[src/rtl/rsa_pkg.sv]
// rsa_pkg: constants shared by the RSA encrypt/decrypt pair.
//   N, E, D  : RSA key (N = 61*53, e = 17, d = 2753)
//   ACC_W    : accumulator / reduced-ciphertext width
//   EXP_W    : number of private-exponent bits scanned
//   state_t  : decryptor FSM states
package rsa_pkg;

  localparam int N     = 3233;
  localparam int E     = 17;
  localparam int D     = 2753;
  localparam int ACC_W = 12;
  localparam int EXP_W = 12;

  typedef enum logic [2:0] {
    IDLE,
    REDUCE,
    SQ_MUL,
    SQ_MOD,
    CM_MUL,
    CM_MOD,
    DONE
  } state_t;

endpackage

[src/rtl/rsa_modmul.sv]
// rsa_modmul: two-cycle modular multiplier, r = a*b mod N.
//   clk, rst : clock, async active-high reset
//   mul_en   : capture the full-width product a*b this cycle (MUL phase)
//   a, b     : ACC_W-bit operands
//   r        : reduced result of the captured product, valid in the cycle
//              after mul_en (MOD phase); the caller registers it
module rsa_modmul
  import rsa_pkg::*;
#(
  parameter int MOD_N = rsa_pkg::N,
  parameter int W     = rsa_pkg::ACC_W
) (
  input  logic         clk,
  input  logic         rst,
  input  logic         mul_en,
  input  logic [W-1:0] a,
  input  logic [W-1:0] b,
  output logic [W-1:0] r
);

  localparam logic [2*W-1:0] N_P = (2*W)'(MOD_N);

  logic [2*W-1:0] prod;

  always_ff @(posedge clk or posedge rst) begin
    if (rst) begin
      prod <= '0;
    end else if (mul_en) begin
      prod <= {{W{1'b0}}, a} * {{W{1'b0}}, b};
    end
  end

  // Operands are already < N, so the remainder always fits in W bits.
  assign r = W'(prod % N_P);

endmodule

[src/rtl/rsa_decrypt.sv]
// rsa_decrypt: plaintext = c^D mod N by left-to-right square-and-multiply.
//   clk, rst          : clock, async active-high reset
//   in_data/in_valid  : 16-bit ciphertext, accepted only in IDLE (in_ready)
//   out_data          : plaintext, result[7:0]
//   out_overflow      : result > 255
//   out_valid/out_ready : result held in DONE until accepted
//   busy              : any state other than IDLE
//
// state  | meaning
// IDLE   | waiting for ciphertext
// REDUCE | c_reg = c mod N, acc = 1, idx = EXP_W-1
// SQ_MUL | prod = acc*acc
// SQ_MOD | acc = prod mod N, branch on D[idx]
// CM_MUL | prod = acc*c_reg
// CM_MOD | acc = prod mod N, advance idx
// DONE   | result presented until out_ready
module rsa_decrypt
  import rsa_pkg::*;
#(
  parameter int N     = rsa_pkg::N,
  parameter int D     = rsa_pkg::D,
  parameter int EXP_W = rsa_pkg::EXP_W,
  parameter int ACC_W = rsa_pkg::ACC_W
) (
  input  logic        clk,
  input  logic        rst,
  input  logic [15:0] in_data,
  input  logic        in_valid,
  output logic        in_ready,
  output logic [7:0]  out_data,
  output logic        out_overflow,
  output logic        out_valid,
  input  logic        out_ready,
  output logic        busy
);

  localparam int                 IDX_W  = (EXP_W > 1) ? $clog2(EXP_W) : 1;
  localparam logic [EXP_W-1:0]   D_BITS = EXP_W'(D);
  localparam logic [15:0]        C_N    = 16'(N);

  state_t             state, state_nxt;
  logic [15:0]        c_reg;
  logic [ACC_W-1:0]   acc;
  logic [IDX_W-1:0]   idx;
  logic               mul_en;
  logic               sel_c;
  logic [ACC_W-1:0]   mm_b;
  logic [ACC_W-1:0]   mm_r;

  always_ff @(posedge clk or posedge rst) begin
    if (rst) state <= IDLE;
    else     state <= state_nxt;
  end

  always_comb begin
    state_nxt = state;
    mul_en    = 1'b0;
    sel_c     = 1'b0;
    case (state)
      IDLE:   if (in_valid) state_nxt = REDUCE;
      REDUCE: state_nxt = SQ_MUL;
      SQ_MUL: begin
        mul_en    = 1'b1;
        state_nxt = SQ_MOD;
      end
      SQ_MOD: begin
        if (D_BITS[idx])   state_nxt = CM_MUL;
        else if (idx == 0) state_nxt = DONE;
        else               state_nxt = SQ_MUL;
      end
      CM_MUL: begin
        mul_en    = 1'b1;
        sel_c     = 1'b1;
        state_nxt = CM_MOD;
      end
      CM_MOD: state_nxt = (idx == 0) ? DONE : SQ_MUL;
      DONE:   if (out_ready) state_nxt = IDLE;
      default: state_nxt = IDLE;
    endcase
  end

  always_ff @(posedge clk or posedge rst) begin
    if (rst) begin
      c_reg <= '0;
      acc   <= '0;
      idx   <= '0;
    end else begin
      case (state)
        IDLE: if (in_valid) c_reg <= in_data;
        REDUCE: begin
          c_reg <= c_reg % C_N;
          acc   <= ACC_W'(1);
          idx   <= IDX_W'(EXP_W - 1);
        end
        // idx only advances once the bit is fully handled: after the square
        // when the bit is 0, after the multiply when it is 1.
        SQ_MOD: begin
          acc <= mm_r;
          if (!D_BITS[idx] && idx != 0) idx <= idx - 1'b1;
        end
        CM_MOD: begin
          acc <= mm_r;
          if (idx != 0) idx <= idx - 1'b1;
        end
        default: ;
      endcase
    end
  end

  assign mm_b = sel_c ? c_reg[ACC_W-1:0] : acc;

  rsa_modmul #(
    .MOD_N(N),
    .W    (ACC_W)
  ) u_modmul (
    .clk   (clk),
    .rst   (rst),
    .mul_en(mul_en),
    .a     (acc),
    .b     (mm_b),
    .r     (mm_r)
  );

  assign in_ready     = (state == IDLE);
  assign busy         = (state != IDLE);
  assign out_valid    = (state == DONE);
  assign out_data     = (state == DONE) ? acc[7:0] : 8'd0;
  assign out_overflow = (state == DONE) && (acc > ACC_W'(255));

endmodule
[config.mk]
export PLATFORM = ihp-sg13g2
export DESIGN_NAME = rsa_decrypt
export DESIGN_NICKNAME = d
export VERILOG_FILES = /design/src/rtl/rsa_pkg.sv /design/src/rtl/rsa_modmul.sv /design/src/rtl/rsa_decrypt.sv
export SDC_FILE = /design/constraint.sdc
export NUM_CORES = 1
export LEC_CHECK = 0
export ABC_AREA = 1
export BUFFER_PORTS_ARGS = -buffer_cell sg13g2_buf_1
export CAP_MARGIN = 15
export CELL_PAD_IN_SITES_DETAIL_PLACEMENT = 1
export CELL_PAD_IN_SITES_GLOBAL_PLACEMENT = 1
export CORE_MARGIN = 24
export CORE_UTILIZATION = 43
export CTS_CLUSTER_DIAMETER = 60
export DETAILED_ROUTE_END_ITERATION = 10
export PLACE_DENSITY_LB_ADDON = 0.1
export SYNTH_ARGS = -nofsm -noshare
export SYNTH_HDL_FRONTEND = slang
export SYNTH_SLANG_ARGS = --single-unit
[constraint.sdc]
create_clock -name clk -period 13.5 [get_ports clk]
set_clock_uncertainty 0.1 [all_clocks]
set_input_delay 2.025 -clock clk [delete_from_list [all_inputs] [get_ports clk]]
set_output_delay 2.025 -clock clk [all_outputs]
set_load 0.005 [all_outputs]
Word-level counts from Yosys, hierarchy flattened:

Memories as Yosys holds them, arrays and structs flattened.
Index checks and enable logic that the tools add are counted.

* register bits after elaboration: 59
* logic and storage cells: 53
* ROM bits: 16
* output and inout port bits: 12
* memories kept: 1
* bits in latches: 0
* memory bits (writable): 0
* input bits: 20

Memories
* (no name shown): words 16, width 1, read ports 1, clocked after memory_dff 0, write ports 0, RTL line rsa_decrypt.sv:99 `if (!D_BITS[idx] && idx != 0) idx <= idx - 1'b1;`

* bitwise logic cells: 0
* magnitude comparators: 2
* multipliers: 1
* divide/modulo/power cells: 2
* reduce and logical (&&, ||, !) cells: 15
* $add $sub $neg: 1
* shifts and indexed selects: 0
* eq/ne operators: 10
* muxes and demuxes: 16

Operators with widths (count)
* $pmux W16 S2: 1
* $mod A24 B12 Y24 const B: 1
* $mul A12 B12 Y24: 1
* $pmux W12 S2: 1
* $pmux W3 S7: 1
* $mod A16 B12 Y16 const B: 1
* $mux W16: 1
* $gt A12 B8 Y1 const B: 1
* $mux W12: 1
* $mux W3: 4
* $pmux W4 S3: 1
* $eq A3 B3 Y1 const B: 3
* $mux W4: 2
* $mux W8: 1
* $eq A3 B2 Y1 const B: 2
* $ne A2 B2 Y1 const B: 3
* $reduce_bool A3 Y1: 2
* $lt A4 B5 Y1 const B: 1
* $logic_not A4 Y1: 1
* $reduce_and A2 Y1: 2
* $reduce_bool A2 Y1: 2
* $reduce_bool A4 Y1: 1
* $reduce_or A2 Y1: 2
* $sub A4 B1 Y4 const B: 1
* 7 further kinds: 10

Depth between registers and ports, before layout:

Gate-level depths: netlist (run 1).

* depth in word-level cells: 6
* mapped depth: 145
* gate-level depth less buffers: 133

Cells and area by module:

A second synthesis (run 1) with hierarchy kept.

* cell total of the unflattened synthesis: 2066
* area, all modules: 21472.9 sq um

By module, submodules not included
* rsa_modmul: times used 1, area each 15910.1 sq um, sequential area each 1175.7 sq um, cells each 1573
* rsa_decrypt: times used 1, area each 5562.8 sq um, sequential area each 1714.6 sq um, cells each 493

Least setup slack after synthesis (run 1):

Ideal clock, no wire load.

* path type: reg2reg
* start point: register u_modmul.prod[14]
* end point: register acc[5]
* clock period less this slack: 9.187 ns
* stages on the path, launching flop included: 133
* buffers on the path: 15
* library setup time: 0.127 ns
* data required time: 13.273 ns
* slack: 4.313 ns
* arrival time: 8.960 ns
* cells stage by stage: dfrbpq_1 -> buf_8 -> nor2_2 -> nand3_1 -> nand2_2 -> nand2_2 -> nand3_1 -> buf_2 -> xnor2_1 -> nand3_1 -> nand2_1 -> nand2_2 -> nand2_2 -> nand2_2 -> nand2_2 -> nand2_2 -> buf_8 -> nand2_1 -> [97 not listed] -> nand2_2 -> buf_8 -> nand2_2 -> nand2_1 -> nand2_1 -> nor2b_1 -> nand2_2 -> nand2_2 -> nand2_2 -> nand2_2 -> nand2_2 -> nand2_2 -> nand2_2 -> buf_8 -> buf_16 -> nand2b_2 -> nand2_1 -> o21ai_1

* longest elaborated chain between the ends: 2

Ends and longest elaborated chain
* start: declaration: RTL line rsa_modmul.sv:23 `logic [2*W-1:0] prod;`
* start signal: assignment: RTL line rsa_modmul.sv:29 `prod <= {{W{1'b0}}, a} * {{W{1'b0}}, b};`
* $mod A24 B12 Y24: RTL line rsa_modmul.sv:34 `assign r = W'(prod % N_P);`
* $pmux W12 S2: RTL line rsa_decrypt.sv:88 `case (state)`
* end signal: assignment: RTL line rsa_decrypt.sv:98 `acc <= mm_r;`
* end signal: assignment: RTL line rsa_decrypt.sv:102 `acc <= mm_r;`
* end: declaration: RTL line rsa_decrypt.sv:43 `logic [ACC_W-1:0] acc;`

No other way between the ends.
A chain may end at the register's enable or synchronous reset.

Worst setup path after layout (run 1):

* start point: register u_modmul.prod[14]
* end point: register acc[6]

Same word-level chain as after synthesis.

==> report_table.html, run 1 <==
<table>
<tr><th>Metric</th><th>Value</th></tr>
<tr><th colspan="2">Min path</th></tr>
<tr><td>Min-delay worst type</td><td>flip-flop to flip-flop</td></tr>
<tr><th colspan="2">Critical path</th></tr>
<tr><td>Crit path largest cell delay</td><td>0.23 ns</td></tr>
<tr><td>Required time reported for the critical path endpoint</td><td>13.58 ns</td></tr>
<tr><td>WP data arrival</td><td>11.48 ns</td></tr>
<tr><td>Most repeated library cell on the critical path</td><td>sg13g2_nand2_2</td></tr>
<tr><td>Critical-path cell with the highest stage delay</td><td>sg13g2_xnor2_1</td></tr>
<tr><td>Setup crit end kind</td><td>flip-flop</td></tr>
<tr><td>Worst-path fanout max</td><td>8</td></tr>
<tr><td>Crit start category</td><td>flip-flop</td></tr>
<tr><td>Worst setup path category</td><td>flip-flop to flip-flop</td></tr>
<tr><th colspan="2">Detailed routing</th></tr>
<tr><td>DRC errors left</td><td>0</td></tr>
<tr><td>Via count normalized by instance count</td><td>5.795</td></tr>
<tr><td>Number of vias in the routed layout</td><td>11231</td></tr>
<tr><td>Amount of wire on Metal4 after detailed routing</td><td>691 microns</td></tr>
<tr><td>Metal3 wire length</td><td>18710 microns</td></tr>
<tr><td>Number of nets still failing antenna checks after routing</td><td>0</td></tr>
<tr><td>1st-pass router iterations</td><td>4</td></tr>
<tr><td>DR WL/cell</td><td>22.35 microns</td></tr>
<tr><td>Top routing layer in use</td><td>Metal5</td></tr>
<tr><td>Number of violations reported at the end of detailed-routing iteration 0</td><td>431</td></tr>
<tr><td>Final Routed Wirelength</td><td>43320 microns</td></tr>
<tr><td>Routed length on Metal2</td><td>23900 microns</td></tr>
<tr><th colspan="2">Finish</th></tr>
<tr><td>Fin cells</td><td>1938</td></tr>
<tr><td>Final antenna diode count</td><td>0</td></tr>
<tr><td>Filler cell count in the final layout</td><td>3695</td></tr>
<tr><td>Number of flip-flops under the largest register name</td><td>24</td></tr>
<tr><td># nets final</td><td>1955</td></tr>
<tr><td>Finished layout cell area</td><td>20950 sq um</td></tr>
<tr><td>Fin util</td><td>0.4551</td></tr>
<tr><td>Fraction of final layout cells sized beyond drive strength 1</td><td>0.07069</td></tr>
<tr><td>Area Overhead vs Synth</td><td>2.851%</td></tr>
<tr><th colspan="2">Clock tree</th></tr>
<tr><td>Clock transition at the registers of the reported paths</td><td>0.03 ns</td></tr>
<tr><td>Post-cts resize count</td><td>0</td></tr>
<tr><td>Maximum buffer depth of the clock tree</td><td>2</td></tr>
<tr><td>Clock buffer count from CTS</td><td>17</td></tr>
<tr><td>CTS root buf</td><td>sg13g2_buf_8</td></tr>
<tr><td>Insertion delay of the later-clocked pin in the worst-skew pair</td><td>0.30 ns</td></tr>
<tr><td>CTS Sinks</td><td>59</td></tr>
<tr><td>H-tree level count</td><td>4</td></tr>
<tr><td>Post-CTS setup buffers</td><td>0</td></tr>
<tr><td>Cts hold-fix bufs</td><td>0</td></tr>
<tr><td>TritonCTS clock tree</td><td>done</td></tr>
<tr><th colspan="2">Placement</th></tr>
<tr><td>Post-Place Cells</td><td>1916</td></tr>
<tr><td>Port buffer count</td><td>31</td></tr>
<tr><td>Dpl hpwl</td><td>37530 microns</td></tr>
<tr><td>Last weighted congestion value of the routability-driven placer</td><td>0.4911</td></tr>
<tr><td>Instance area after placement</td><td>20170 sq um</td></tr>
<tr><th colspan="2">Global routing</th></tr>
<tr><td>Total global routing track utilization</td><td>0.08365</td></tr>
<tr><td>Global-route wire length before repair</td><td>71480 microns</td></tr>
<tr><td>Initial antenna violation count</td><td>0</td></tr>
<tr><td>Gr ovfl total</td><td>0</td></tr>
<tr><td>Via count of the first global-routing pass</td><td>11819</td></tr>
<tr><td>Largest net degree at the start of global routing</td><td>17</td></tr>
<tr><th colspan="2">Yosys</th></tr>
<tr><td>Post-synthesis cell count</td><td>1901</td></tr>
<tr><td>Number of storage elements in the synthesis netlist</td><td>59</td></tr>
<tr><td>Leading area contributor after synthesis</td><td>sg13g2_dfrbpq_1</td></tr>
<tr><td>Fraction of post-synthesis cell area in the top cell type by area</td><td>0.1419</td></tr>
<tr><td>Most frequent cell after synthesis</td><td>sg13g2_nand2_1</td></tr>
<tr><td>Synth Cell Area</td><td>20370 sq um</td></tr>
<tr><td>Sequential area share after synthesis</td><td>0.1419</td></tr>
<tr><td>Count of yosys warnings during synthesis</td><td>1</td></tr>
<tr><td>Average cell area after synthesis</td><td>10.71 sq um</td></tr>
<tr><td>Nets in the synthesized netlist</td><td>1921</td></tr>
<tr><td>Number of distinct library cell variants in the gate-level netlist after synthesis</td><td>31</td></tr>
<tr><td>Top_reg_cell synth</td><td>sg13g2_dfrbpq_1</td></tr>
<tr><td>Top area cells in the synthesized netlist</td><td>sg13g2_dfrbpq_1, sg13g2_xor2_1, sg13g2_nand2_1</td></tr>
<tr><td>Cell types with the highest counts after synthesis</td><td>sg13g2_nand2_1, sg13g2_nor2_1, sg13g2_xor2_1</td></tr>
<tr><th colspan="2">STA</th></tr>
<tr><td>Setup TNS</td><td>0 ns</td></tr>
<tr><td># setup viols final</td><td>0</td></tr>
<tr><td>Clock period minus final worst setup slack</td><td>11.41 ns</td></tr>
<tr><td>Count of final hold-check violations</td><td>0</td></tr>
<tr><td>Unrepaired setup endpoints after global routing</td><td>false</td></tr>
<tr><td>Max-fanout violation count</td><td>1</td></tr>
<tr><td>Final number of max-transition violations</td><td>0</td></tr>
<tr><td>Worst slew pin tran</td><td>0.4789 ns</td></tr>
<tr><td>Achievable clock frequency</td><td>87.68 MHz</td></tr>
<tr><td>Max transition margin</td><td>0.8090</td></tr>
<tr><td>Part of the cycle the worst path needs</td><td>0.8448</td></tr>
<tr><th colspan="2">Floorplan</th></tr>
<tr><td>Number of placed I/O pins</td><td>32</td></tr>
<tr><td>Core outline area</td><td>46030 sq um</td></tr>
<tr><td>Placement Rows</td><td>56</td></tr>
<tr><td>Tap cells</td><td>0</td></tr>
<tr><td>Vert. Die Dim</td><td>265.6 microns</td></tr>
<tr><td>Starting Density</td><td>0.4425</td></tr>
<tr><td>Width of the die</td><td>265.6 microns</td></tr>
<tr><td>Area enclosed by the die boundary</td><td>70570 sq um</td></tr>
<tr><th colspan="2">Run</th></tr>
<tr><td>Reported max-cap violation count</td><td>0</td></tr>
<tr><th colspan="2">Status</th></tr>
<tr><td>Outcome</td><td>finished, violations left</td></tr>
<tr><td>Failing checks</td><td>max-fanout violations</td></tr>
</table>
[critical path: cells and delay by family (launching register included)]
kind / cells / cell delay, ns
AOI/OAI and AO/OA: 2 / 0.23
xor gates and xnor gates: 7 / 1.30
buffers and inverters: 11 / 1.64
DFF: 1 / 0.22
and+or+nand+nor: 105 / 7.81
[path summary, 6_finish.rpt]
path	from	to	slack (ns)	cells after the start
worst max-delay path	u_modmul.prod[14]$_DFFE_PP0P_	acc[6]$_DFFE_PP0P_	2.09	125
worst min-delay path	u_modmul.prod[8]$_DFFE_PP0P_	u_modmul.prod[8]$_DFFE_PP0P_	0.21	2
worst max register to register	u_modmul.prod[14]$_DFFE_PP0P_	acc[6]$_DFFE_PP0P_	2.09	125
worst min register to register	u_modmul.prod[8]$_DFFE_PP0P_	u_modmul.prod[8]$_DFFE_PP0P_	0.21	2
max in group asynchronous	rst	u_modmul.prod[16]$_DFFE_PP0P_	10.70	5
min in group asynchronous	rst	u_modmul.prod[2]$_DFFE_PP0P_	2.09	3
[cell usage in the layout, fill, tap and decap left out, drive strengths merged]
cell type    n
dfrbpq      59
nand3b       3
a21oi      157
nand4       10
inv        182
nand2      460
nor3        11
and3         1
nand3       98
a21o        24
xor2       193
o21ai       85
nor2       228
nor4         2
xnor2      156
a22oi       13
nor2b       63
buf        104
and2        32
or2         11
nand2b      46
[cell type report]
| cell class | count | area [sq um] | area share |
|---|---|---|---|
| Clock buffer | 17 | 749.3 | 0.03577 |
| Clock inverter | 5 | 27.22 | 0.001299 |
| Inverter | 177 | 968.9 | 0.04625 |
| Multi-Input combinational cell | 1593 | 15680 | 0.7486 |
| Sequential cell | 59 | 2890 | 0.1380 |
| Timing Repair Buffer | 87 | 631.4 | 0.03014 |
[through the flow]
step | hold WS (ns) | worst slack, ns
floorplan | 0.1780 | 4.313
global placement | 0.2051 | 2.690
detailed placement | 0.2058 | 2.068
CTS | 0.2162 | 2.030
global route | 0.2351 | 0.5658
finish | 0.2140 | 2.095
[cells by family after synthesis]
family | synth area share
buffers and inverters | 0.08819
xor gates and xnor gates | 0.2487
AOI/OAI and AO/OA | 0.1302
and+or+nand+nor | 0.3910
DFF | 0.1419
[routing by layer]
metal | GRT usage | up-vias
Metal1 | - | 6054
Metal2 | 0.2116 | 5063
Metal3 | 0.1309 | 112
Metal4 | 0.0005543 | 2
Metal5 | 0 | -
Power of run 1 is left out: the tool's default activity adds up to more than one toggle a clock period on the data nets, which glitch-free logic cannot reach.
==> run 2, diff against run 1 <==
==> constraint.sdc (replaced) <==
create_clock -name clk -period 10.4 [get_ports clk]
set_clock_uncertainty 0.1 [all_clocks]
set_input_delay 1.56 -clock clk [delete_from_list [all_inputs] [get_ports clk]]
set_output_delay 1.56 -clock clk [all_outputs]
set_load 0.005 [all_outputs]
==> report_table.html, run 2 (synthesis results as in run 1) <==
<table>
<tr><th>Metric</th><th>Value</th></tr>
<tr><th colspan="2">Global routing</th></tr>
<tr><td>Via count of the first global-routing pass</td><td>11922 (+0.87%)</td></tr>
<tr><td>Total global routing track utilization</td><td>0.08310 (-0.0005591)</td></tr>
<tr><td>Initial antenna violation count</td><td>0 (unchanged)</td></tr>
<tr><td>Global-route wire length before repair</td><td>71140 microns (-0.48%)</td></tr>
<tr><td>Gr ovfl total</td><td>0 (unchanged)</td></tr>
<tr><td>Largest net degree at the start of global routing</td><td>17 (unchanged)</td></tr>
<tr><th colspan="2">Critical path</th></tr>
<tr><td>Worst setup slack for register-to-register paths</td><td>0.18 ns (-1.91 ns)</td></tr>
<tr><td>Required time reported for the critical path endpoint</td><td>10.48 ns (-3.10 ns)</td></tr>
<tr><td>Critical-path cell with the highest stage delay</td><td>sg13g2_dfrbpq_2</td></tr>
<tr><td>Most repeated library cell on the critical path</td><td>sg13g2_nand2_2</td></tr>
<tr><td>Worst-path fanout max</td><td>8 (unchanged)</td></tr>
<tr><td>WP data arrival</td><td>10.30 ns (-1.18 ns)</td></tr>
<tr><td>Worst setup path category</td><td>flip-flop to flip-flop</td></tr>
<tr><td>Crit start category</td><td>flip-flop</td></tr>
<tr><td>Setup crit end kind</td><td>flip-flop</td></tr>
<tr><td>Crit path largest cell delay</td><td>0.19 ns (-0.04 ns)</td></tr>
<tr><th colspan="2">Placement</th></tr>
<tr><td>Instance area after placement</td><td>20180 sq um (about the same)</td></tr>
<tr><td>Last weighted congestion value of the routability-driven placer</td><td>0.4846 (-1.3%)</td></tr>
<tr><td>Post-Place Setup Slack</td><td>-0.3480 ns (-2.416 ns)</td></tr>
<tr><td>Dpl hpwl</td><td>37170 microns (-0.97%)</td></tr>
<tr><td>Port buffer count</td><td>31 (unchanged)</td></tr>
<tr><th colspan="2">Clock tree</th></tr>
<tr><td>Maximum buffer depth of the clock tree</td><td>2 (unchanged)</td></tr>
<tr><td>CTS root buf</td><td>sg13g2_buf_8</td></tr>
<tr><td>CTS Sinks</td><td>59 (unchanged)</td></tr>
<tr><td>H-tree level count</td><td>4 (unchanged)</td></tr>
<tr><td>TritonCTS clock tree</td><td>done</td></tr>
<tr><td>Cts hold-fix bufs</td><td>0 (unchanged)</td></tr>
<tr><td>Clock buffer count from CTS</td><td>17 (unchanged)</td></tr>
<tr><td>Insertion delay of the later-clocked pin in the worst-skew pair</td><td>0.30 ns (about the same)</td></tr>
<tr><td>Clock transition at the registers of the reported paths</td><td>0.03 ns (about the same)</td></tr>
<tr><th colspan="2">Status</th></tr>
<tr><td>Failing checks</td><td>max-fanout violations</td></tr>
<tr><td>Outcome</td><td>finished, violations left</td></tr>
<tr><th colspan="2">Floorplan</th></tr>
<tr><td>Area enclosed by the die boundary</td><td>70570 sq um (unchanged)</td></tr>
<tr><td>Width of the die</td><td>265.6 microns (unchanged)</td></tr>
<tr><td>Tap cells</td><td>0 (unchanged)</td></tr>
<tr><td>Number of placed I/O pins</td><td>32 (unchanged)</td></tr>
<tr><td>Placement Rows</td><td>56 (unchanged)</td></tr>
<tr><td>Core outline area</td><td>46030 sq um (unchanged)</td></tr>
<tr><td>Starting Density</td><td>0.4425 (unchanged)</td></tr>
<tr><td>Vert. Die Dim</td><td>265.6 microns (unchanged)</td></tr>
<tr><th colspan="2">Detailed routing</th></tr>
<tr><td>Number of nets still failing antenna checks after routing</td><td>0 (unchanged)</td></tr>
<tr><td>DRC errors left</td><td>0 (unchanged)</td></tr>
<tr><td>Number of vias in the routed layout</td><td>11976 (+6.6%)</td></tr>
<tr><td>DR WL/cell</td><td>22.36 microns (about the same)</td></tr>
<tr><td>Final Routed Wirelength</td><td>47230 microns (+9.0%)</td></tr>
<tr><td>Number of violations reported at the end of detailed-routing iteration 0</td><td>486 (+13%)</td></tr>
<tr><td>Via count normalized by instance count</td><td>5.670 (-2.2%)</td></tr>
<tr><td>1st-pass router iterations</td><td>4 (unchanged)</td></tr>
<tr><th colspan="2">STA</th></tr>
<tr><td>Unrepaired setup endpoints after global routing</td><td>true</td></tr>
<tr><td>Max transition margin</td><td>0.8558 (+0.04675)</td></tr>
<tr><td>Count of final hold-check violations</td><td>0 (unchanged)</td></tr>
<tr><td>Final hold slack</td><td>0.2150 ns (+0.001020 ns)</td></tr>
<tr><td>Final number of max-transition violations</td><td>0 (unchanged)</td></tr>
<tr><td>Achievable clock frequency</td><td>97.89 MHz (+12%)</td></tr>
<tr><td>Max-fanout violation count</td><td>1 (unchanged)</td></tr>
<tr><td>Setup slack of the critical path after layout</td><td>0.1840 ns (-1.911 ns)</td></tr>
<tr><td># setup viols final</td><td>0 (unchanged)</td></tr>
<tr><td>Setup TNS</td><td>0 ns (unchanged)</td></tr>
<tr><td>Worst slew pin tran</td><td>0.3617 ns (-0.1172 ns)</td></tr>
<tr><td>Clock period minus final worst setup slack</td><td>10.22 ns (-1.189 ns)</td></tr>
<tr><td>Part of the cycle the worst path needs</td><td>0.9823 (+0.1375)</td></tr>
<tr><th colspan="2">Finish</th></tr>
<tr><td>Number of flip-flops under the largest register name</td><td>24 (unchanged)</td></tr>
<tr><td>Finished layout cell area</td><td>22530 sq um (+7.6%)</td></tr>
<tr><td>Area of the multi-input gates</td><td>15810 sq um (+0.79%)</td></tr>
<tr><td>Commonest cells after routing, fill and taps aside</td><td>sg13g2_nand2_1, sg13g2_buf_1, sg13g2_nor2_1, sg13g2_xor2_1, sg13g2_inv_1</td></tr>
<tr><td>Fraction of final layout cells sized beyond drive strength 1</td><td>0.09044 (+0.01974)</td></tr>
<tr><td>Area Overhead vs Synth</td><td>10.64%</td></tr>
<tr><td>Final antenna diode count</td><td>0 (unchanged)</td></tr>
<tr><td>Flip-flop and latch area</td><td>2901 sq um (+0.38%)</td></tr>
<tr><td>Filler cell count in the final layout</td><td>3663 (-0.87%)</td></tr>
<tr><td># nets final</td><td>2129 (+8.9%)</td></tr>
<tr><td>Most common cell after layout, fill and taps aside</td><td>sg13g2_nand2_1</td></tr>
<tr><th colspan="2">Run</th></tr>
<tr><td>Reported max-cap violation count</td><td>0 (unchanged)</td></tr>
<tr><th colspan="2">Min path</th></tr>
<tr><td>Min-delay worst type</td><td>flip-flop to flip-flop</td></tr>
</table>
[run 2: changes by cell type in the layout (fill, tap and decap cells not counted), sizes merged]
cell  change
buf     +174
[run 2: worst paths after layout]
check	start	cells after the start	endpoint
min	u_modmul.prod[17]$_DFFE_PP0P_	2	u_modmul.prod[17]$_DFFE_PP0P_
max	u_modmul.prod[14]$_DFFE_PP0P_	133	acc[2]$_DFFE_PP0P_
min reg2reg	u_modmul.prod[17]$_DFFE_PP0P_	2	u_modmul.prod[17]$_DFFE_PP0P_
max reg2reg	u_modmul.prod[14]$_DFFE_PP0P_	133	acc[2]$_DFFE_PP0P_
max in group asynchronous	rst	4	u_modmul.prod[7]$_DFFE_PP0P_
min in group asynchronous	rst	2	acc[5]$_DFFE_PP0P_
[run 2: final cells by class]
type | count | area share
flip-flops and latches | 59 | 0.1287
repair buffers | 261 | 0.09227
inverters | 177 | 0.04316
multi-input cells | 1593 | 0.7014
clock buffers | 17 | 0.03325
clock inverters | 5 | 0.001208
[run 2: through the flow]
stage	cells	util
3_3_place_gp	1917	0.4384
6_report	2112	0.4896
2_1_floorplan	1901	-
5_1_grt	2112	0.4896
4_1_cts	1948	0.4572
3_5_place_dp	1917	0.4384
[run 2: worst max-delay path, delay by kind of cell (launching register included)]
kind,cells,cell delay (ns)
buf+inv,27,2.09
xor+xnor,1,0.10
flops,1,0.19
simple gates,104,7.52
compound gates,1,0.08
[run 2: timing repair]
| action | CTS | global route |
|---|---|---|
| gates resized for setup | 9 | 61 |
| hold endpoints to repair | 0 | 0 |
| setup endpoints to repair | 12 | 12 |
| setup buffers | 9 | 164 |
| pin swaps | 3 | 57 |
[run 2: metal layers]
metal | global-route usage | vias to the layer above | routed length, microns
Metal1 | - | 6404 | -
Metal2 | 0.2062 | 5449 | 26600
Metal3 | 0.1328 | 123 | 19770
Metal4 | 0.0009239 | 0 | 855
Metal5 | 0 | - | 0
Power of run 2 is left out for the same reason.
==> run 3, diff against run 2 <==
--- a/config.mk
+++ b/config.mk
@@ -10,6 +10,7 @@
 export CAP_MARGIN = 15
 export CELL_PAD_IN_SITES_DETAIL_PLACEMENT = 1
 export CELL_PAD_IN_SITES_GLOBAL_PLACEMENT = 1
+export CORE_ASPECT_RATIO = 0.9
 export CORE_MARGIN = 24
 export CORE_UTILIZATION = 43
 export CTS_CLUSTER_DIAMETER = 60
==> report_table.html, run 3 (synthesis results as in run 1) <==
<table>
<tr><th>Metric</th><th>Value</th></tr>
<tr><th colspan="2">Finish</th></tr>
<tr><td>Number of flip-flops under the largest register name</td><td>24 (unchanged)</td></tr>
<tr><td>Fin cells</td><td>2123 (+0.52%)</td></tr>
<tr><td>Fin util</td><td>0.4933 (+0.003742)</td></tr>
<tr><td>Final antenna diode count</td><td>0 (unchanged)</td></tr>
<tr><td>Commonest cells after routing, fill and taps aside</td><td>sg13g2_nand2_1, sg13g2_buf_1, sg13g2_nor2_1, sg13g2_xor2_1, sg13g2_inv_1</td></tr>
<tr><td>Most common cell after layout, fill and taps aside</td><td>sg13g2_nand2_1</td></tr>
<tr><td>Fraction of final layout cells sized beyond drive strength 1</td><td>0.09515 (+0.004713)</td></tr>
<tr><td># nets final</td><td>2140 (+0.52%)</td></tr>
<tr><td>Area Overhead vs Synth</td><td>11.10%</td></tr>
<tr><th colspan="2">Global routing</th></tr>
<tr><td>Total global routing track utilization</td><td>0.08334 (+0.0002409)</td></tr>
<tr><td>Metal2 Resource Use GR</td><td>0.2068 (+0.0006359)</td></tr>
<tr><td>Via count of the first global-routing pass</td><td>12029 (+0.90%)</td></tr>
<tr><td>Busiest layer in global routing</td><td>Metal2</td></tr>
<tr><td>Largest net degree at the start of global routing</td><td>17 (unchanged)</td></tr>
<tr><td>Global-route wire length before repair</td><td>72140 microns (+1.4%)</td></tr>
<tr><td>GR Util Metal3</td><td>0.1331 (+0.0003167)</td></tr>
<tr><td>Initial antenna violation count</td><td>0 (unchanged)</td></tr>
<tr><td>Global Route Metal4 Usage</td><td>0.0006663 (-0.0002576)</td></tr>
<tr><td>Gr ovfl total</td><td>0 (unchanged)</td></tr>
<tr><th colspan="2">Critical path</th></tr>
<tr><td>Setup crit end kind</td><td>flip-flop</td></tr>
<tr><td>WP data arrival</td><td>10.77 ns (+0.47 ns)</td></tr>
<tr><td>Required time reported for the critical path endpoint</td><td>10.47 ns (about the same)</td></tr>
<tr><td>Worst-path fanout max</td><td>8 (unchanged)</td></tr>
<tr><td>Worst reg2reg endpoint</td><td>acc[2]$_DFFE_PP0P_</td></tr>
<tr><td>Most repeated library cell on the critical path</td><td>sg13g2_nand2_2</td></tr>
<tr><td>Crit path largest cell delay</td><td>0.21 ns (+0.02 ns)</td></tr>
<tr><td>Critical-path cell with the highest stage delay</td><td>sg13g2_xnor2_1</td></tr>
<tr><td>Number of cells traversed by the worst register-to-register path</td><td>127 (-4.5%)</td></tr>
<tr><td>R2R Path Start</td><td>u_modmul.prod[17]$_DFFE_PP0P_</td></tr>
<tr><td>Worst setup path category</td><td>flip-flop to flip-flop</td></tr>
<tr><td>Crit start category</td><td>flip-flop</td></tr>
<tr><td>Worst setup slack for register-to-register paths</td><td>-0.30 ns (-0.48 ns)</td></tr>
<tr><th colspan="2">STA</th></tr>
<tr><td>Max-fanout violation count</td><td>1 (unchanged)</td></tr>
<tr><td>Achievable clock frequency</td><td>93.47 MHz (-4.5%)</td></tr>
<tr><td>Setup slack of the critical path after layout</td><td>-0.2984 ns (-0.4823 ns)</td></tr>
<tr><td>Clock period minus final worst setup slack</td><td>10.70 ns (+0.4823 ns)</td></tr>
<tr><td>Max transition margin</td><td>0.7775 (-0.07828)</td></tr>
<tr><td>Unrepaired setup endpoints after global routing</td><td>true</td></tr>
<tr><td>Worst slew pin tran</td><td>0.5579 ns (+0.1963 ns)</td></tr>
<tr><td>Final number of max-transition violations</td><td>0 (unchanged)</td></tr>
<tr><td>Part of the cycle the worst path needs</td><td>1.029 (+0.04638)</td></tr>
<tr><td>Setup TNS</td><td>-3.024 ns (-3.024 ns)</td></tr>
<tr><td># setup viols final</td><td>12 (+12)</td></tr>
<tr><td>Count of final hold-check violations</td><td>0 (unchanged)</td></tr>
<tr><th colspan="2">Detailed routing</th></tr>
<tr><td>DRC errors left</td><td>0 (unchanged)</td></tr>
<tr><td>Number of nets still failing antenna checks after routing</td><td>0 (unchanged)</td></tr>
<tr><td>Final Routed Wirelength</td><td>49430 microns (+4.7%)</td></tr>
<tr><td>Routed length on Metal2</td><td>27510 microns (+3.4%)</td></tr>
<tr><td>Number of violations reported at the end of detailed-routing iteration 0</td><td>614 (+26%)</td></tr>
<tr><td>Via count normalized by instance count</td><td>5.809 (+2.4%)</td></tr>
<tr><td>Metal3 wire length</td><td>20580 microns (+4.1%)</td></tr>
<tr><td>DR WL/cell</td><td>23.28 microns (+4.1%)</td></tr>
<tr><td>1st-pass router iterations</td><td>4 (unchanged)</td></tr>
<tr><td>Number of vias in the routed layout</td><td>12333 (+3.0%)</td></tr>
<tr><td>Amount of wire on Metal4 after detailed routing</td><td>1341 microns (+57%)</td></tr>
<tr><th colspan="2">Min path</th></tr>
<tr><td>Min-delay worst type</td><td>flip-flop to flip-flop</td></tr>
<tr><td>Worst Hold Path EP</td><td>u_modmul.prod[8]$_DFFE_PP0P_</td></tr>
<tr><td>WHS Path Cells</td><td>2 (unchanged)</td></tr>
<tr><td>Hold path startpoint</td><td>u_modmul.prod[8]$_DFFE_PP0P_</td></tr>
<tr><th colspan="2">Floorplan</th></tr>
<tr><td>Number of placed I/O pins</td><td>32 (unchanged)</td></tr>
<tr><td>Width of the die</td><td>277.4 microns (+4.4%)</td></tr>
<tr><td>Vert. Die Dim</td><td>254.5 microns (-4.2%)</td></tr>
<tr><td>Core outline area</td><td>45870 sq um (-0.34%)</td></tr>
<tr><td>Placement Rows</td><td>53 (-5.4%)</td></tr>
<tr><td>Area enclosed by the die boundary</td><td>70600 sq um (about the same)</td></tr>
<tr><td>Tap cells</td><td>0 (unchanged)</td></tr>
<tr><td>Starting Density</td><td>0.4440 (+0.001523)</td></tr>
<tr><th colspan="2">Clock tree</th></tr>
<tr><td>TritonCTS clock tree</td><td>done</td></tr>
<tr><td>Insertion delay of the later-clocked pin in the worst-skew pair</td><td>0.31 ns (about the same)</td></tr>
<tr><td>Clock transition at the registers of the reported paths</td><td>0.03 ns (about the same)</td></tr>
<tr><td>Clock buffer count from CTS</td><td>17 (unchanged)</td></tr>
<tr><td>Maximum buffer depth of the clock tree</td><td>2 (unchanged)</td></tr>
<tr><td>CTS Sinks</td><td>59 (unchanged)</td></tr>
<tr><td>H-tree level count</td><td>4 (unchanged)</td></tr>
<tr><td>CTS root buf</td><td>sg13g2_buf_8</td></tr>
<tr><th colspan="2">Placement</th></tr>
<tr><td>Post-Place Cells</td><td>1916 (-0.052%)</td></tr>
<tr><td>Post-Place Setup Slack</td><td>-0.4908 ns (-0.1427 ns)</td></tr>
<tr><td>Last weighted congestion value of the routability-driven placer</td><td>0.4598 (-5.1%)</td></tr>
<tr><td>Dpl hpwl</td><td>37680 microns (+1.4%)</td></tr>
<tr><td>Port buffer count</td><td>31 (unchanged)</td></tr>
<tr><th colspan="2">Run</th></tr>
<tr><td>Reported max-cap violation count</td><td>0 (unchanged)</td></tr>
<tr><th colspan="2">Status</th></tr>
<tr><td>Failing checks</td><td>max-fanout violations, negative setup slack</td></tr>
<tr><td>Outcome</td><td>finished, violations left</td></tr>
</table>
[run 3: cell count changes in the layout (fill, tap and decap cells not counted), moves of 2 or more]
cell,change
sg13g2_nand2_2,+5
sg13g2_nor2b_1,-2
sg13g2_buf_2,+5
sg13g2_nor2b_2,+2
sg13g2_buf_8,-4
sg13g2_buf_1,+9
sg13g2_nor2_2,-2
sg13g2_nand2_1,-5
sg13g2_nor2_1,+2
[run 3: worst max-delay path, delay by kind of cell (launching register included)]
family                 cells  cell delay, ns
buffers and inverters     11            1.07
flip-flops                 1            0.19
AO/OA/AOI/OAI              1            0.12
AND/OR/NAND/NOR          110            8.24
XOR/XNOR                   5            0.85
[run 3: layer usage]
metal / share of wire / up-vias
Metal1: - / 6431
Metal2: 0.56 / 5701
Metal3: 0.42 / 201
Metal4: 0.027 / 0
Metal5: 0 / -
[run 3: how the worst max path moves through the flow]
stage | start | endpoint | slack, ns
floorplan | u_modmul.prod[14]$_DFFE_PP0P_ | acc[5]$_DFFE_PP0P_ | 1.21
global placement | u_modmul.prod[13]$_DFFE_PP0P_ | acc[11]$_DFFE_PP0P_ | 0.06
finish | u_modmul.prod[17]$_DFFE_PP0P_ | acc[2]$_DFFE_PP0P_ | -0.30
global route | u_modmul.prod[15]$_DFFE_PP0P_ | acc[2]$_DFFE_PP0P_ | -1.38
CTS | u_modmul.prod[17]$_DFFE_PP0P_ | acc[11]$_DFFE_PP0P_ | 0.007
detailed placement | u_modmul.prod[13]$_DFFE_PP0P_ | acc[11]$_DFFE_PP0P_ | -0.49
[run 3: per-stage QoR]
stage / hold WS [ns] / area, sq um
floorplan: 0.1780 / 20370
global placement: 0.2063 / 20170
detailed placement: 0.2063 / 20170
CTS: 0.2170 / 21130
global route: 0.2403 / 22630
finish: 0.2145 / 22630
[run 3: cell type report]
class	instances	area, sq um
clock inverter	5	27.22
multi-input combinational	1593	15830
fill	3704	23240
inverter	177	974.3
sequential	59	2903
timing repair buffer	272	2141
clock buffer	17	749.3
[run 3: timing repair]
item	4_1_cts	5_1_grt
hold buffers	0	0
resized for setup	12	65
endpoints found under the setup margin	12	12
setup buffers	21	166
pin swaps	6	66
Power of run 3 is left out for the same reason.
